File: config.mk
export PLATFORM = ihp-sg13g2
export DESIGN_NAME = dbu_ctrl
export DESIGN_NICKNAME = d
export VERILOG_FILES = /design/src/rtl/dbu_ctrl.sv
export SDC_FILE = /design/constraint.sdc
export NUM_CORES = 1
export LEC_CHECK = 0
export ABC_AREA = 1
export BUFFER_PORTS_ARGS = -buffer_cell sg13g2_buf_2
export CORE_MARGIN = 20
export CORE_UTILIZATION = 41
export DETAILED_ROUTE_END_ITERATION = 7
export GPL_ROUTABILITY_DRIVEN = 1
export PLACE_DENSITY = 0.91
export SETUP_SLACK_MARGIN = 0.2
export SYNTH_ARGS = -nofsm -noshare
export SYNTH_HDL_FRONTEND = slang
export SYNTH_SLANG_ARGS = --single-unit
File: constraint.sdc
create_clock -name clk -period 1.6 [get_ports clk]
set_input_delay 0.08 -clock clk [delete_from_list [all_inputs] [get_ports clk]]
set_output_delay 0.08 -clock clk [all_outputs]
set_load 0.02 [all_outputs]
File: src/rtl/dbu_ctrl.sv
// Debug-unit controller for the multicycle CPU: run/step/breakpoint control of
// the CPU clock-enable, an inspection address counter and the display word mux.
module dbu_ctrl #(
  parameter int STATUS_W = 247,
  parameter int SIGNAL_W = 23,
  parameter int WIDTH    = 32,
  parameter int ADDR_W   = 8
) (
  input  logic                clk,
  input  logic                rst,
  input  logic                succ,
  input  logic                step,
  input  logic                inc,
  input  logic                dec,
  input  logic [2:0]          sel,
  input  logic                m_rf,
  input  logic                brk_en,
  input  logic [WIDTH-1:0]    brk_pc,
  input  logic [STATUS_W-1:0] status,
  input  logic [WIDTH-1:0]    m_data,
  input  logic [WIDTH-1:0]    rf_data,
  output logic                run,
  output logic [ADDR_W-1:0]   m_rf_addr,
  output logic [WIDTH-1:0]    disp_data,
  output logic [SIGNAL_W-1:0] sgn_led,
  output logic                halted
);

  typedef enum logic [1:0] {IDLE, STEP, CONT, HALT} state_t;

  state_t state_r, state_nx;

  logic [SIGNAL_W-1:0] sgn;
  logic [WIDTH-1:0]    next_pc, pc, ir, rd0, rd1, alu_out, mdr;

  assign sgn     = status[STATUS_W-1 -: SIGNAL_W];
  assign next_pc = status[7*WIDTH-1 -: WIDTH];
  assign pc      = status[6*WIDTH-1 -: WIDTH];
  assign ir      = status[5*WIDTH-1 -: WIDTH];
  assign rd0     = status[4*WIDTH-1 -: WIDTH];
  assign rd1     = status[3*WIDTH-1 -: WIDTH];
  assign alu_out = status[2*WIDTH-1 -: WIDTH];
  assign mdr     = status[WIDTH-1:0];

  // Three-stage chains, bit order {dec, inc, step, succ}; stage 2 is the
  // synchronized level and stage 3 only serves rising-edge detection.
  logic [3:0] sync_q [0:2];

  always_ff @(posedge clk or negedge rst) begin
    if (!rst) begin
      sync_q[0] <= '0;
      sync_q[1] <= '0;
      sync_q[2] <= '0;
    end else begin
      sync_q[0] <= {dec, inc, step, succ};
      sync_q[1] <= sync_q[0];
      sync_q[2] <= sync_q[1];
    end
  end

  logic       succ_s;
  logic [2:0] pulse;
  logic       step_p, inc_p, dec_p;
  logic       hit;

  assign succ_s = sync_q[1][0];
  assign pulse  = sync_q[1][3:1] & ~sync_q[2][3:1];
  assign step_p = pulse[0];
  assign inc_p  = pulse[1];
  assign dec_p  = pulse[2];
  assign hit    = brk_en & (pc == brk_pc);

  always_ff @(posedge clk or negedge rst) begin
    if (!rst) begin
      state_r <= IDLE;
      halted  <= 1'b0;
    end else begin
      state_r <= state_nx;
      halted  <= (state_nx == HALT);
    end
  end

  always_comb begin
    state_nx = state_r;
    case (state_r)
      IDLE: begin
        if (succ_s)      state_nx = CONT;
        else if (step_p) state_nx = STEP;
      end
      STEP: state_nx = IDLE;
      CONT: begin
        if (!succ_s)     state_nx = IDLE;
        else if (hit)    state_nx = HALT;
      end
      HALT: begin
        if (step_p)      state_nx = STEP;
        else if (!succ_s) state_nx = IDLE;
      end
      default: state_nx = IDLE;
    endcase
  end

  // Gating run on hit freezes the CPU in the very cycle the breakpoint PC shows up.
  always_comb begin
    run = 1'b0;
    case (state_r)
      STEP:    run = 1'b1;
      CONT:    run = ~hit;
      default: run = 1'b0;
    endcase
  end

  always_ff @(posedge clk or negedge rst) begin
    if (!rst) begin
      m_rf_addr <= '0;
    end else if (inc_p && !dec_p) begin
      m_rf_addr <= m_rf_addr + ADDR_W'(1);
    end else if (dec_p && !inc_p) begin
      m_rf_addr <= m_rf_addr - ADDR_W'(1);
    end
  end

  logic [WIDTH-1:0] disp_nx;

  always_comb begin
    disp_nx = '0;
    case (sel)
      3'd0:    disp_nx = m_rf ? m_data : rf_data;
      3'd1:    disp_nx = next_pc;
      3'd2:    disp_nx = pc;
      3'd3:    disp_nx = ir;
      3'd4:    disp_nx = rd0;
      3'd5:    disp_nx = rd1;
      3'd6:    disp_nx = alu_out;
      3'd7:    disp_nx = mdr;
      default: disp_nx = '0;
    endcase
  end

  always_ff @(posedge clk or negedge rst) begin
    if (!rst) begin
      disp_data <= '0;
      sgn_led   <= '0;
    end else begin
      disp_data <= disp_nx;
      sgn_led   <= sgn;
    end
  end

endmodule

==> Word-level counts from Yosys, hierarchy flattened <==
Cells that the tools add are included.
Widths: inputs -> output; s select.
{ "word_totals": {"register_bits": 78, "inputBits": 354, "output_inout_bits": 65, "elab_cells": 45} }
{ "classes": {"n_addsub": 2, "n_eq_ne": 12, "muxes": 12, "n_bitwise": 4, "reduce_logical": 7} }
{ "ops": {"columns": ["operator", "n"], "rows": [
  ["$pmux 32 s8", 1],
  ["$eq 32x32->1", 1],
  ["$mux 32", 1],
  ["$mux 8", 2],
  ["$eq 3x3->1 const B", 4],
  ["$mux 2", 6],
  ["$add 8x1->8 const B", 1],
  ["$pmux 2 s4", 1],
  ["$sub 8x1->8 const B", 1],
  ["$eq 2x2->1 const B", 3],
  ["$eq 3x2->1 const B", 2],
  ["$and 3x3->3", 1],
  ["$eq 3x1->1 const B", 1],
  ["$logic_not 3->1", 1],
  ["$not 3->3", 1],
  ["$eq 2x1->1 const B", 1],
  ["$logic_and 1x1->1", 2],
  ["$logic_not 1->1", 2],
  ["$logic_not 2->1", 1],
  ["$pmux 1 s2", 1],
  ["$reduce_bool 2->1", 1],
  ["$and 1x1->1", 1],
  ["$not 1->1", 1]
]} }

==> Depth between registers and ports, before layout <==
{ "depth": {"word_depth": 6, "depth_mapped": 15, "depth_no_buf": 14} }

==> Least setup slack after synthesis <==
Ideal clock, no wire load.
{ "synth_timing": {"kind": "register -> register", "start": "reg sync_q[6] (netlist name)", "end": "reg m_rf_addr[7]", "setup_time_ps": 118, "t_arrival_ps": 1025, "t_required_ps": 1482, "slack_ps": 457, "path_stages_with_launch": 15, "n_path_buf": 1, "period_less_slack_ps": 1143, "cell_sequence": "dfrbpq_1 -> inv_2 -> nor2_2 -> nand2_2 -> buf_8 -> xnor2_1 -> nand3_1 -> nand2_2 -> nand2_2 -> nand2_2 -> nand2_2 -> o21ai_1 -> nand2_1 -> nand2_2 -> nand2_2"} }
{ "synth_between": {"elab_chain_len": 4, "word_cells_on_any_way": 6, "classes_between": "mux: 1; bitwise: 1; reduce/logical: 4"} }
{ "synth_lines": {"columns": ["element", "line", "rtl"], "rows": [
  ["from (decl)", "47", "logic [3:0] sync_q [0:2];"],
  ["$and 3x3->3 *", "67", "assign pulse = sync_q[1][3:1] & ~sync_q[2][3:1];"],
  ["$logic_not 1->1", "118", "end else if (dec_p && !inc_p) begin"],
  ["$logic_and 1x1->1", "118", null],
  ["$reduce_bool 2->1 (no line)", null, null],
  ["to (signal assigned)", "117", "m_rf_addr <= m_rf_addr + ADDR_W'(1);"],
  ["to (signal assigned)", "119", "m_rf_addr <= m_rf_addr - ADDR_W'(1);"],
  ["to (decl)", "23", "output logic [ADDR_W-1:0] m_rf_addr,"]
]} }
Every way passes the cells marked *; elsewhere a longest branch is shown, timed or not.
A chain may end at the register's enable or synchronous reset.

==> Worst setup path in the final report <==
Ends and elaborated chain as after synthesis.

==> reports/qor.csv <==
stage,metric,value,unit
clock_tree,clk root buf,buf_8,
placed_design,detailed placement HPWL,31400,um
power,Int Power,5.13,mW
grt,vias in the first global route,6650,
floorplan,CORE AREA,0.0189,mm2
sta,WHS,0.00702,ns
floorplan,Starting Density,0.420,
layout,"commonest non-fill, non-tap cell in the layout",buf_2,
sta,fin crit period,1.44,ns
logic_synthesis,#FFs+latches synth,77,
layout,fill count,723,
power,Clock power frac,0.319,
clock_tree,clk sinks,77,
sta,Tightest Pin Transition,0.312,ns
clock_tree,TritonCTS Buffers,17,
outcome,failing checks,max-fanout violations,
routing,router iterations before antenna repair,5,
logic_synthesis,synthesized area,0.00793,mm2
critical_path,Worst Path Max Fanout,4,
routing,WL final,42500,um
clock_tree,Worst-Skew Late Latency,0.30,ns
logic_synthesis,"Top FF cell, synth",dfrbpq_1,
logic_synthesis,Synth cell types,26,
critical_path,critical-path cell list,"inv_2, nor2_2, nand2_2, buf_4, xnor2_1, nand3_1, nand2_2, nand2_2, nand2_2, nand3_1, nand2_1, nand2_2, nand2_2",
logic_synthesis,Syn Inst Count,484,
sta,Slew Limit Fails,0,
floorplan,Top-Level Pins,419,
layout,design area,0.0141,mm2
layout,most frequent cells in the layout,"426 x buf_2, 132 x a22oi_1, 76 x dfrbpq_1, 74 x dlygate4sd3_1, 68 x buf_1",
sta,RSZ-0062 raised after global routing,true,
layout,Layout area overhead,77.8,%
layout,Antenna diodes,0,
floorplan,die width,179,um
critical_path,Worst Setup Start Kind,register,
critical_path,"Arr. time, crit path",1.62,ns
sta,final hold vios,0,
run,Max-Cap Viols,0,
grt,initial antenna violation count,0,
power,Logic pwr share,0.240,
placed_design,area post-placement,0.0120,mm2
sta,setup TNS,0,ns
layout,storage element area,0.00377,mm2
critical_path,Setup crit end kind,register,
power,sequential share of power,0.441,
layout,nets,1399,
critical_path,worst path bufs/invs,2,
sta,max_slew headroom,0.876,
floorplan,count of standard-cell rows,36,
placed_design,routability-driven placement congestion ratio,0.650,
power,switch share,0.241,
clock_tree,CTS tree,built,
critical_path,Critical Path RT,1.78,ns
floorplan,Tapcells,0,
sta,fmax,694,MHz
power,Psw,1.63,mW
critical_path,most frequent CP cell,nand2_2,
logic_synthesis,YS warnings,1,
power,Lkg Pwr,456,nW
routing,via count,7108,
layout,share of layout cells above drive strength 1,0.445,
outcome,status,finished with violations,
routing,post-route ant nets,0,
sta,final clock period utilization by the worst path,0.900,
floorplan,Die Ht,179,um
logic_synthesis,sequential share of the synthesized area,0.476,
placed_design,# port buffers,418,
layout,multi-input logic area,0.00371,mm2
sta,Setup-failing EPs final,0,
power,Peak VDD IR,13.2,mV
grt,gr usage total,0.172,
critical_path,Crit path max-delay family,simple AND/OR/NAND/NOR gates,
routing,# DRC,0,
min_path,worst hold-check path type,input port to register,
logic_synthesis,largest area contributor in the netlist,dfrbpq_1,
floorplan,Die ar.,0.0321,mm2
clock_tree,H-tree lvl count,4,
logic_synthesis,syn_area_per_cell,16.4,um2
logic_synthesis,Syn Nets,838,
logic_synthesis,synth top area cells,"dfrbpq_1 48%, a22oi_1 18%, mux2_1 7.3%",
routing,average wire per standard cell,40.6,um
sta,clock skew,0.00414,ns
critical_path,max incr delay on CP,0.18,ns
logic_synthesis,Synth top area share,0.476,
routing,1st-iter DRT viols,734,
sta,max-fanout violation count,1,
clock_tree,clock tree buffer depth,2,
critical_path,Slowest cell on crit path,dfrbpq_2,
grt,grt ovf,0,
critical_path,worst setup path class,register to register,
routing,vias per cell,6.80,
grt,largest net degree at the start of global routing,17,
power,PwrDens,480,mW/mm2
grt,first-pass GRT wire length,57800,um
clock_tree,clock-pin slew on the worst setup and hold paths,0.03,ns
-- cells by family (layout without fill, tap and decap cells) --
kind of cell,count (synthesis),count (layout),synth area share
buffers and inverters,71,633,0.0586
AO/OA/AOI/OAI,154,154,0.208
multiplexers,32,32,0.0733
AND/OR/NAND/NOR,133,133,0.153
XOR/XNOR,17,17,0.0311
flip-flops,77,77,0.476
-- cell type report --
class                      count  area share
multi-input combinational    336       0.263
sequential                    77       0.268
timing repair buffer         571       0.398
inverter                      42      0.0169
clock buffer                  17      0.0531
clock inverter                 3     0.00116
-- flip-flops by register name, indices dropped and copies added (netlist names) --
register	count
halted	1
sgn_led	23
succ_s	1
m_rf_addr	8
sync_q	10
state_r	2
disp_data	32
-- path summary, 6_finish.rpt --
check / depth (start not counted) / slack [ns] / endpoint / start
max in group asynchronous: 3 / 1.09 / disp_data[10] / rst
min in group asynchronous: 1 / 0.03 / sgn_led[16] / rst
min reg2reg: 0 / 0.19 / succ_s / sync_q[8]
max: 13 / 0.16 / m_rf_addr[7] / sync_q[6]
max reg2reg: 13 / 0.16 / m_rf_addr[7] / sync_q[6]
min: 3 / 0.007 / disp_data[16] / status[112]
-- synthesized netlist by cell type, types with 5 or more instances --
cell type / count
nand2b_1: 9
nand3_1: 12
nand2_1: 31
mux2_1: 32
nor2_1: 18
dfrbpq_1: 77
xnor2_1: 8
buf_1: 28
xor2_1: 9
a21oi_1: 7
nand4_1: 35
a22oi_1: 132
inv_1: 39
o21ai_1: 12
nor2b_1: 5
nor3_1: 6
nand2_2: 10
-- repair_timing --
item	in CTS	in global routing
setup endpoints to repair	0	12
endpoints found under the hold margin	46	2
resized for setup	0	7
setup buffers	0	9
hold buffers	70	4
-- worst register-to-register path: cells and delay by family (launching register included) --
| family | cells | stage delay [ns] |
|---|---|---|
| flip-flops | 1 | 0.18 |
| AND/OR/NAND/NOR | 10 | 0.88 |
| XOR/XNOR | 1 | 0.13 |
| buffers and inverters | 2 | 0.12 |
-- metal layers --
layer   global-route usage  wire length [um]  part of all wire
Metal2               0.419             18800              0.44
Metal3               0.265             18700              0.44
Metal4              0.0259              4790              0.11
Metal5                   0               133            0.0031
-- per-stage QoR --
step            util  total power [mW]  std cells  worst slack, ns
3_5_place_dp   0.637              4.34        943            0.229
2_1_floorplan      -              3.63        484            0.457
3_3_place_gp   0.637              4.29        943            0.338
4_1_cts        0.738              6.61       1033            0.217
6_report       0.747              6.76       1046            0.160
5_1_grt        0.747              6.95       1046           0.0953
-- power by group through the flow --
| stage | sequential [mW] | clock [mW] | combinational (mW) |
|---|---|---|---|
| after floorplan | 3.11 | 0 | 0.514 |
| after global placement | 2.98 | 0 | 1.31 |
| after detailed placement | 2.99 | 0 | 1.35 |
| after CTS | 2.97 | 2.15 | 1.49 |
| after global routing | 2.99 | 2.24 | 1.71 |
| final | 2.98 | 2.16 | 1.62 |
Power figures use the tool's default switching activity.
